[config.mk]
export PLATFORM = ihp-sg13g2
export DESIGN_NAME = serial_adder
export DESIGN_NICKNAME = d
export VERILOG_FILES = /design/src/rtl/serial_adder_pkg.sv /design/src/rtl/sa_digit_adder.sv /design/src/rtl/serial_adder.sv
export SDC_FILE = /design/constraint.sdc
export NUM_CORES = 1
export LEC_CHECK = 0
export BUFFER_PORTS_ARGS = -buffer_cell sg13g2_buf_2
export CAP_MARGIN = 30
export CORE_ASPECT_RATIO = 0.7
export CORE_MARGIN = 24
export CORE_UTILIZATION = 45
export DETAILED_ROUTE_END_ITERATION = 8
export MAX_ROUTING_LAYER = Metal4
export PLACE_DENSITY = 0.74
export SLEW_MARGIN = 30
export SYNTH_ARGS = -nofsm -noshare
export SYNTH_HDL_FRONTEND = slang
export SYNTH_SLANG_ARGS = --single-unit
[constraint.sdc]
create_clock -name clk -period 1.1 [get_ports clk]
set_clock_uncertainty 0.15 [all_clocks]
set_input_delay 0.11 -clock clk [delete_from_list [all_inputs] [get_ports clk]]
set_output_delay 0.11 -clock clk [all_outputs]
set_load 0.02 [all_outputs]
[src/rtl/serial_adder_pkg.sv]
// rtl/serial_adder_pkg.sv - shared types and sizing helpers for serial_adder
// Contents: FSM state enum, STEPS / counter-width functions, configuration check.
package serial_adder_pkg;

    typedef enum logic [1:0] {
        IDLE = 2'd0,
        RUN  = 2'd1,
        DONE = 2'd2
    } sa_state_t;

    // Number of digit steps needed to cover the full operand width.
    function automatic int sa_steps(input int width, input int digit);
        return width / digit;
    endfunction

    // Step counter width; at least one bit so STEPS=1 still has a counter.
    function automatic int sa_cnt_w(input int width, input int digit);
        int steps;
        steps = width / digit;
        return (steps <= 1) ? 1 : $clog2(steps);
    endfunction

    // Evaluated at elaboration by the top to reject WIDTH/DIGIT pairs that do not tile.
    function automatic bit sa_cfg_ok(input int width, input int digit);
        return (width >= 1) && (digit >= 1) && ((width % digit) == 0);
    endfunction

endpackage

[src/rtl/sa_digit_adder.sv]
// rtl/sa_digit_adder.sv - DIGIT-bit combinational ripple of full-adder cells
// Ports: a_d/b_d digit operands, c_in carry into bit 0, s_d digit sum,
//        c_out carry out of the top bit, c_msb_in carry into the top bit.
module sa_digit_adder #(
    parameter int DIGIT = 1
) (
    input  logic [DIGIT-1:0] a_d,
    input  logic [DIGIT-1:0] b_d,
    input  logic             c_in,
    output logic [DIGIT-1:0] s_d,
    output logic             c_out,
    output logic             c_msb_in
);

    logic [DIGIT:0] carry;

    assign carry[0] = c_in;

    for (genvar i = 0; i < DIGIT; i++) begin : g_fa
        logic p;
        assign p          = a_d[i] ^ b_d[i];
        assign s_d[i]     = p ^ carry[i];
        assign carry[i+1] = (a_d[i] & b_d[i]) | (carry[i] & p);
    end

    assign c_out    = carry[DIGIT];
    // Carry into the top bit; XOR with c_out gives signed overflow.
    assign c_msb_in = carry[DIGIT-1];

endmodule

[src/rtl/serial_adder.sv]
// rtl/serial_adder.sv - bit-serial adder, DIGIT bits per clock, valid/ready in and out
// Ports: clk, rst_n (async, active-low); in_valid/in_ready, a, b, cin operand side;
//        out_valid/out_ready, sum, cout result side; ovf when SERIAL_ADDER_OVF_EN is defined.
module serial_adder
    import serial_adder_pkg::*;
#(
    parameter int WIDTH = 32,
    parameter int DIGIT = 1
) (
    input  logic             clk,
    input  logic             rst_n,
    input  logic             in_valid,
    output logic             in_ready,
    input  logic [WIDTH-1:0] a,
    input  logic [WIDTH-1:0] b,
    input  logic             cin,
    output logic             out_valid,
    input  logic             out_ready,
    output logic [WIDTH-1:0] sum,
    output logic             cout
`ifdef SERIAL_ADDER_OVF_EN
    ,
    output logic             ovf
`endif
);

    localparam int STEPS = sa_steps(WIDTH, DIGIT);
    localparam int CNT_W = sa_cnt_w(WIDTH, DIGIT);

    if (!sa_cfg_ok(WIDTH, DIGIT)) begin : g_bad_cfg
        $error("serial_adder: WIDTH must be >= 1 and a multiple of DIGIT");
    end

    sa_state_t        state_q, state_d;
    logic [CNT_W-1:0] cnt_q;
    logic [WIDTH-1:0] a_q, b_q, sum_q;
    logic             carry_q, cout_q;
    logic             accept, last_step;
    logic [DIGIT-1:0] s_d;
    logic             c_out;
`ifdef SERIAL_ADDER_OVF_EN
    logic             c_msb;
    logic             ovf_q;
`else
    logic             c_msb_unused;
`endif

    assign accept    = in_valid && in_ready;
    assign last_step = (cnt_q == CNT_W'(STEPS - 1));

    // Operands shift right each step, so the active digit is always the low DIGIT bits.
    sa_digit_adder #(.DIGIT(DIGIT)) u_digit (
        .a_d      (a_q[DIGIT-1:0]),
        .b_d      (b_q[DIGIT-1:0]),
        .c_in     (carry_q),
        .s_d      (s_d),
        .c_out    (c_out),
`ifdef SERIAL_ADDER_OVF_EN
        .c_msb_in (c_msb)
`else
        .c_msb_in (c_msb_unused)
`endif
    );

    always_ff @(posedge clk or negedge rst_n) begin
        if (!rst_n) begin
            state_q <= IDLE;
        end else begin
            state_q <= state_d;
        end
    end

    always_comb begin
        state_d   = state_q;
        in_ready  = 1'b0;
        out_valid = 1'b0;
        unique case (state_q)
            IDLE: begin
                in_ready = 1'b1;
                if (in_valid) state_d = RUN;
            end
            RUN: begin
                if (last_step) state_d = DONE;
            end
            DONE: begin
                out_valid = 1'b1;
                if (out_ready) state_d = IDLE;
            end
            default: state_d = IDLE;
        endcase
    end

    always_ff @(posedge clk or negedge rst_n) begin
        if (!rst_n) begin
            a_q     <= '0;
            b_q     <= '0;
            carry_q <= 1'b0;
            cnt_q   <= '0;
            sum_q   <= '0;
            cout_q  <= 1'b0;
`ifdef SERIAL_ADDER_OVF_EN
            ovf_q   <= 1'b0;
`endif
        end else if (accept) begin
            a_q     <= a;
            b_q     <= b;
            carry_q <= cin;
            cnt_q   <= '0;
        end else if (state_q == RUN) begin
            a_q     <= a_q >> DIGIT;
            b_q     <= b_q >> DIGIT;
            carry_q <= c_out;
            sum_q[int'(cnt_q)*DIGIT +: DIGIT] <= s_d;
            if (last_step) begin
                cnt_q  <= '0;
                cout_q <= c_out;
`ifdef SERIAL_ADDER_OVF_EN
                ovf_q  <= c_out ^ c_msb;
`endif
            end else begin
                cnt_q <= cnt_q + 1'b1;
            end
        end
    end

    assign sum  = sum_q;
    assign cout = cout_q;
`ifdef SERIAL_ADDER_OVF_EN
    assign ovf  = ovf_q;
`endif

endmodule

==> flow_summary.yaml, run 1 <==
grt:
  antenna_found_initial: 0
  grt_first_pass_wirelength_mm: 35.4
  grt_overflow: 0
  grt_pass1_vias: 5210
  grt_usage: 0.114
  grt_max_degree: 17
floorplanning:
  io-pin-count: 104
  initial_utilization: 0.475
  rows: 30
  die_h_um: 168
  fp.coreArea_um2: 19300
  die_area_um2: 36700
  taps: 0
  die_w_um: 219
setup_path:
  timing.critical_path.mode_cell: "buf_8"
  cp_num_buf_inv: 6
  slowest_delay_ps: 190
  cp_slowest_cell: "dfrbpq_2"
  crit_family: "buffers and inverters"
  crit_type: "register to register"
  cp-start-kind: "register"
  cp-end-kind: "register"
  path_cells: "buf_8 > buf_8 > nor2b_2 > buf_8 > buf_1 > buf_8 > buf_8 > a22oi_1 > o21ai_1"
  worstPathMaxFanout: 8
  required_ps: 1110
  critPathArrivalTime_ps: 1250
power_and_ir_drop:
  p_leak_uw: 0.489
  switching_power_uw: 4540
  p_clk_frac: 0.196
  pwr-share-seq: 0.474
  power_switching_share: 0.269
  powerDensity_nw_per_um2: 1210
  power_uw: 16900
  p_int_uw: 12400
  ir_drop_uv: 21900
  p_comb_frac: 0.331
logic_synthesis:
  syn_area_um2: 9190
  yosys.cell_types.count: 29
  synth_area_leaders: "dfrbpq_1 (56%), a22oi_1 (15%), o21ai_1 (7.1%)"
  synth_top_area_cell: "dfrbpq_1"
  synth_top_area_frac: 0.560
  yosys_register_bits: 105
  yosysWarnings: 1
  netlist_instances: 474
  ys_seq_area_frac: 0.560
  synth_nets: 543
  avgSynthCellArea_um2: 19.4
sta:
  rsz0062_at_grt: "true"
  setup_ws_ps: -136
  fin_crit_ps: 1240
  drv_fanout: 1
  relSlewSlack: 0.900
  max_freq_ghz: 0.809
  maxSlewViolCount: 0
  finalSetupViolCount: 70
  hold_violations: 0
  period_share: 1.12
  worstMarginPinSlew_ps: 251
  whs_ps: 91.4
finish:
  fin_nets: 828
  ff_latch_area_um2: 5150
  layoutNonFillerInstCount: 764
  final_common_cell: "buf_2"
  antenna_cells: 0
  multi_input_area_um2: 3650
  fill_cells: 779
  area_growth_pct: 51.7
  drive_gt1_frac: 0.339
  final_cell_mix: "buf_2 (136), a22oi_1 (128), dfrbpq_1 (100), o21ai_1 (72), dlygate4sd3_1 (68)"
cts:
  clockBufferDepth: 2
  cts-root-buf: "buf_8"
  htreeDepth: 4
  clk_pin_slew_ps: 30
  numCtsBuffers: 17
  clk-insertion-delay-late_ps: 300
  cts_tree: "built"
  cts.sinks: 105
drt:
  drt-total-wl_mm: 23.3
  remaining_drc_errors: 0
  first_pass_iters: 4
  viasPerCell: 6.62
  metal2_length_mm: 11.8
  routed-wl-metal4_um: 965
  routedWlPerCell_um: 30.6
  routed-wl-metal3_mm: 10.6
  drt_iter0_drc: 407
  detail-route-antenna-nets: 0
  vias: 5056
placed_design:
  port_buffers: 103
  placed_cells: 640
  gp_congestion: 0.667
  dp_worst_setup_slack_ps: -158
  dp_hpwl_mm: 16.1
flow_run:
  drv_cap: 0
outcome:
  violations: "max-fanout violations, negative setup slack"
  outcome: "finished, violations left"
min_path:
  hold_class: "input port to register"
## kinds of logic (layout without fill, tap and decap cells)
kind of cell    after synthesis  after routing  share of synthesized area
simple gates                 70             70                     0.0737
compound gates              204            204                      0.228
flops                       105            105                      0.560
buf+inv                      59            349                     0.0670
xor+xnor                      2              2                    0.00316
mux                          34             34                     0.0684
## routing by layer
metal	vias to the layer above	part of all wire	GRT usage
Metal1	2486	-	-
Metal2	2386	0.50	0.200
Metal3	184	0.45	0.136
Metal4	0	0.041	0
Metal5	-	0	-
## registers in the layout, summed over array words and instances, names as in the netlist
| name | cells |
|---|---|
| b_q | 32 |
| cout | 1 |
| state_q | 2 |
| a_q | 32 |
| cnt_q | 5 |
| sum | 32 |
| carry_q | 1 |
## final timing paths
check / startpoint / end / slack [ps] / cells after the start
worst max-delay path: state_q[1] / a_q[8] / -140 / 9
max in group asynchronous: rst_n / a_q[20] / 120 / 4
worst min-delay path: in_valid / cnt_q[3] / 90 / 4
min in group asynchronous: rst_n / b_q[16] / 370 / 3
worst max register to register: state_q[1] / a_q[8] / -140 / 9
worst min register to register: sum[18] / sum[18] / 170 / 1
## power groups by stage
stage | sequential, uW | combinational [uW] | clock [uW]
2_1_floorplan | 8070 | 2630 | 0
3_3_place_gp | 7960 | 4140 | 0
3_5_place_dp | 8020 | 4280 | 0
4_1_cts | 7990 | 4990 | 3340
5_1_grt | 8140 | 5980 | 3490
6_report | 8010 | 5590 | 3310
## Yosys cell counts
cell type	count
nor2b_1	4
inv_1	7
a221oi_1	1
nor2b_2	2
buf_2	12
buf_1	28
nand2b_2	1
nand4_1	4
nand2_2	1
mux2_2	6
buf_4	2
and3_1	1
nor4_1	8
mux2_1	28
a21oi_1	1
nor3_2	1
nand3b_1	3
nor3_1	19
or2_1	2
xnor2_1	2
nor2_1	7
buf_8	10
nand3_1	8
nand2b_1	7
dfrbpq_1	105
nand2_1	2
o21ai_1	72
a21o_1	2
a22oi_1	128
## worst register-to-register path, stage delays in order, from the launching register on
cell and delay, ps:
dfrbpq_2 190, buf_8 90, buf_8 70, nor2b_2 100, buf_8 110, buf_1 80, buf_8 80, buf_8 70
a22oi_1 60, o21ai_1 110
## cell type report
class | count | area share
Clock buffer | 17 | 0.0538
Clock inverter | 7 | 0.00273
Inverter | 7 | 0.00273
Multi-Input combinational cell | 310 | 0.262
Sequential cell | 105 | 0.370
Timing Repair Buffer | 318 | 0.309
## stage by stage
step | utilization | TNS (ps) | area (um2)
floorplan | - | -206 | 9210
finish | 0.721 | -3440 | 13900
global route | 0.721 | -7320 | 13900
CTS | 0.693 | -1310 | 13400
global placement | 0.559 | -676 | 10800
detailed placement | 0.560 | -4250 | 10800
## what timing repair did
action	in CTS	in global routing
resized for setup	64	42
setup endpoints to repair	65	101
pin swaps	17	43
hold buffers	68	0
endpoints found under the hold margin	72	0
setup buffers	18	15
(Power assumes the default switching activity.)
==> inputs of run 2 (changes only) <==
--- a/config.mk
+++ b/config.mk
@@ -5,9 +5,10 @@
 export SDC_FILE = /design/constraint.sdc
 export NUM_CORES = 1
 export LEC_CHECK = 0
+export ABC_AREA = 1
 export BUFFER_PORTS_ARGS = -buffer_cell sg13g2_buf_2
 export CAP_MARGIN = 30
-export CORE_ASPECT_RATIO = 0.7
+export CORE_ASPECT_RATIO = 2
 export CORE_MARGIN = 24
 export CORE_UTILIZATION = 45
 export DETAILED_ROUTE_END_ITERATION = 8
==> flow_summary.yaml, run 2 <==
grt:
  antenna_found_initial: 0
  grt_usage: 0.106
  grt_pass1_vias: 4842
  grt_overflow: 0
  grt_first_pass_wirelength_mm: 32.1
  grt_max_degree: 17
finish:
  area_growth_pct: 44.8
  final_common_cell: "nand2_1"
  drive_gt1_frac: 0.329
  final_cell_mix: "nand2_1 (251), buf_2 (132), dfrbpq_1 (101), nand2_2 (74), dlygate4sd3_1 (67)"
  fin_area_um2: 13300
  antenna_cells: 0
  fin_nets: 951
cts:
  cts.sinks: 105
  numCtsBuffers: 17
  clockBufferDepth: 2
  clk-insertion-delay-late_ps: 300
  htreeDepth: 4
  cts_tree: "built"
  cts-root-buf: "buf_8"
  clk_pin_slew_ps: 30
setup_path:
  slowest_delay_ps: 230
  r2r_slack_ps: -40
  worstPathMaxFanout: 8
  timing.critical_path.mode_cell: "nand2_1"
  crit_type: "register to register"
  cp_slowest_cell: "dfrbpq_2"
  critPathArrivalTime_ps: 1180
  path_cells: "inv_1 > nor2_2 > nand2_2 > buf_8 > nor2_1 > nand2_1 > nand2_1"
  cp-start-kind: "register"
  cp-end-kind: "register"
  required_ps: 1130
logic_synthesis:
  synth_commonest_cells: "nand2_1 (320), dfrbpq_1 (105), nand3_1 (65)"
  ys_seq_area_frac: 0.560
  syn_area_um2: 9180
  synth.most_common_cell: "nand2_1"
  avgSynthCellArea_um2: 14.8
  dominantRegCellSynth: "dfrbpq_1"
  yosys_register_bits: 105
  synth_top_area_frac: 0.560
  yosys.cell_types.count: 19
  synth_area_leaders: "dfrbpq_1 (56%), nand2_1 (25%), nand3_1 (6.4%)"
  synth_nets: 690
  synth_top_area_cell: "dfrbpq_1"
  netlist_instances: 621
  yosysWarnings: 1
drt:
  routed-wl-metal4_um: 781
  routedWlPerCell_um: 24.0
  vias: 4810
  routed-wl-metal3_mm: 8.66
  remaining_drc_errors: 0
  drt_iter0_drc: 328
  detail-route-antenna-nets: 0
  metal2_length_mm: 11.9
  first_pass_iters: 4
  drt-total-wl_mm: 21.3
  viasPerCell: 5.42
min_path:
  hold_class: "input port to register"
floorplanning:
  rows: 52
  die_area_um2: 37300
  initial_utilization: 0.463
  fp.coreArea_um2: 19800
  io-pin-count: 104
  taps: 0
  die_h_um: 250
  die_w_um: 149
power_and_ir_drop:
  power_switching_share: 0.257
  p_int_uw: 11400
  p_comb_frac: 0.276
  p_leak_uw: 0.536
  powerDensity_nw_per_um2: 1160
  switching_power_uw: 3950
  pwr-share-seq: 0.510
  ir_drop_uv: 11400
  p_clk_frac: 0.214
sta:
  relSlewSlack: 0.906
  maxSlewViolCount: 0
  period_share: 1.04
  hold_violations: 0
  max_freq_ghz: 0.873
  finalSetupViolCount: 16
  setup_ws_ps: -45.0
  whs_ps: 90.7
  tns_ps: -332
  worstMarginPinSlew_ps: 235
  rsz0062_at_grt: "true"
  fin_crit_ps: 1140
  drv_fanout: 1
flow_run:
  drv_cap: 0
placed_design:
  dp_hpwl_mm: 15.1
  port_buffers: 103
  gp_congestion: 0.667
  postPlaceCellArea_um2: 10500
outcome:
  outcome: "finished, violations left"
  violations: "max-fanout violations, negative setup slack"
-- run 2: cell families after synthesis --
group,synth area share
buffers and inverters,0.0707
xor gates and xnor gates,0.00158
AOI/OAI and AO/OA,0.0196
DFF,0.560
and+or+nand+nor,0.348
-- run 2: final timing paths --
check	endpoint	from	cells after the start
max in group asynchronous	sum[9]	rst_n	4
worst min-delay path	a_q[31]	in_valid	5
worst max register to register	sum[27]	state_q[0]	7
worst max-delay path	sum[27]	state_q[0]	7
worst min register to register	sum[4]	sum[4]	2
min in group asynchronous	b_q[2]	rst_n	3
-- run 2: worst max-delay path: cells and delay by family, from the launching register on --
kind,cells,cell delay [ps]
buffers and inverters,2,190
and+or+nand+nor,5,450
DFF,1,230
-- run 2: final cells by class --
cell class	count	area [um2]
clock inverters	7	38.1
inverters	48	296
flip-flops and latches	105	5150
clock buffers	17	749
fillers	901	6520
repair buffers	272	3400
multi-input cells	438	3660
-- run 2: through the flow --
stage               cells   util  setup slack (ps)  total power [uW]
floorplan             621      -               128              9950
global placement      772  0.529              10.1             11000
detailed placement    772  0.529             -60.8             11100
CTS                   867  0.628             -32.0             14700
global route          887  0.671              -111             16100
finish                887  0.671             -45.0             15400
-- run 2: repair_timing --
action,CTS,global route
hold buffers,67,0
resized for setup,12,154
endpoints found under the hold margin,69,0
endpoints found under the setup margin,50,97
setup buffers,4,20
pin swaps,1,7
-- run 2: power by group through the flow --
stage | sequential [uW] | combinational [uW] | clock, uW
floorplan | 7930 | 2030 | 0
finish | 7840 | 4240 | 3290
global route | 7950 | 4660 | 3480
CTS | 7810 | 3510 | 3340
detailed placement | 7840 | 3310 | 0
global placement | 7810 | 3170 | 0
-- run 2: layer usage --
| metal | up-vias | track usage | part of all wire |
|---|---|---|---|
| Metal5 | - | - | 0 |
| Metal4 | 0 | 0.00172 | 0.037 |
| Metal3 | 98 | 0.113 | 0.41 |
| Metal2 | 2189 | 0.202 | 0.56 |
| Metal1 | 2523 | - | - |
==> inputs of run 3 (changes only) <==
--- a/config.mk
+++ b/config.mk
@@ -17,4 +17,5 @@
 export SLEW_MARGIN = 30
 export SYNTH_ARGS = -nofsm -noshare
 export SYNTH_HDL_FRONTEND = slang
+export SYNTH_HIERARCHICAL = 1
 export SYNTH_SLANG_ARGS = --single-unit
==> flow_summary.yaml, run 3 <==
outcome:
  outcome: "finished, violations left"
  violations: "max-fanout violations"
setup_path:
  crit_type: "register to register"
  cp-end-kind: "register"
  cp-start-kind: "register"
  required_ps: 1130
  critPathArrivalTime_ps: 1090
  cp_slowest_cell: "dfrbpq_2"
  path_cells: "o21ai_1 > buf_8 > buf_8 > buf_8 > nand2_1 > nand3_1"
  slowest_delay_ps: 210
  worstPathMaxFanout: 8
  timing.critical_path.mode_cell: "buf_8"
  r2r_slack_ps: 40
floorplanning:
  taps: 0
  rows: 51
  io-pin-count: 104
  die_area_um2: 36100
  fp.coreArea_um2: 19100
  die_w_um: 147
  die_h_um: 246
  initial_utilization: 0.462
drt:
  routedWlPerCell_um: 23.8
  first_pass_iters: 4
  remaining_drc_errors: 0
  drt_iter0_drc: 240
  drt-total-wl_mm: 19.2
  viasPerCell: 5.57
  detail-route-antenna-nets: 0
  vias: 4499
grt:
  grt_max_degree: 17
  grt_usage: 0.102
  antenna_found_initial: 0
  grt_overflow: 0
  grt_pass1_vias: 4665
  grt_first_pass_wirelength_mm: 30.3
power_and_ir_drop:
  powerDensity_nw_per_um2: 1200
  ir_drop_uv: 15500
  p_leak_uw: 0.529
  power_uw: 14800
placed_design:
  placed_cells: 709
  dp_hpwl_mm: 14.3
  gp_congestion: 0.703
  port_buffers: 103
  postPlaceCellArea_um2: 10200
min_path:
  hold_class: "input port to register"
logic_synthesis:
  synth_nets: 632
  syn_area_um2: 8820
  avgSynthCellArea_um2: 15.7
  yosysWarnings: 4
  netlist_instances: 563
flow_run:
  drv_cap: 0
finish:
  fin_area_um2: 12400
  area_growth_pct: 40.3
  antenna_cells: 0
  fin_nets: 872
  final_cell_mix: "nand2_1 (263), buf_2 (134), dfrbpq_1 (99), dlygate4sd3_1 (67), nand3_1 (66)"
  layoutNonFillerInstCount: 808
  final_common_cell: "nand2_1"
  drive_gt1_frac: 0.256
sta:
  drv_fanout: 1
  whs_ps: 55.0
  relSlewSlack: 0.907
  finalSetupViolCount: 0
  worstMarginPinSlew_ps: 233
  max_freq_ghz: 0.943
  rsz0062_at_grt: "true"
  maxSlewViolCount: 0
  hold_violations: 0
  fin_crit_ps: 1060
  tns_ps: 0
  period_share: 0.964
cts:
  clockBufferDepth: 2
  cts-root-buf: "buf_8"
  clk_pin_slew_ps: 30
  cts.sinks: 105
  numCtsBuffers: 17
  cts_tree: "built"
  htreeDepth: 4
  clk-insertion-delay-late_ps: 300
==> run 3: what timing repair did <==
item / in CTS / in global routing
setup endpoints to repair: 70 / 67
setup buffers: 1 / 8
resized for setup: 11 / 38
pin swaps: 1 / 4
endpoints found under the hold margin: 70 / 0
hold buffers: 67 / 0
==> run 3: area by class of cell <==
class,count,area (um2)
Inverter,19,112
Clock buffer,17,749
Clock inverter,7,38.1
Timing Repair Buffer,253,3040
Fill cell,907,6700
Multi-Input combinational cell,407,3280
Sequential cell,105,5150
==> run 3: layer usage <==
metal,vias up,track usage,wire length [um],share of wire
Metal1,2360,-,-,-
Metal2,2038,0.191,10700,0.56
Metal3,101,0.109,7910,0.41
Metal4,0,0.00425,579,0.030
Metal5,-,-,0,0
==> run 3: worst paths after layout <==
kind | start | to | cells after the start
setup / recovery | state_q[0] | a_q[14] | 6
hold / removal | in_valid | a_q[4] | 6
setup reg to reg | state_q[0] | a_q[14] | 6
hold reg to reg | sum[25] | sum[25] | 2
max in group asynchronous | rst_n | sum[30] | 5
min in group asynchronous | rst_n | sum[27] | 3
==> run 3: per-stage QoR <==
step                 util  setup WS, ps
finish              0.649          39.9
global route        0.649         -28.3
CTS                 0.636          5.95
detailed placement  0.535         -52.0
global placement    0.534         -18.7
floorplan               -         -15.0
==> run 3: report_power, final <==
| group | internal (uW) | total [uW] | switching (uW) |
|---|---|---|---|
| registers | 7280 | 7880 | 600 |
| clock network | 2190 | 3270 | 1080 |
| logic | 1640 | 3640 | 2000 |
| total | 11100 | 14800 | 3680 |
==> run 3: critical path: cells and delay by family, from the launching register on <==
family | cells | cell delay [ps]
buf+inv | 3 | 310
flops | 1 | 210
simple gates | 2 | 90
compound gates | 1 | 180
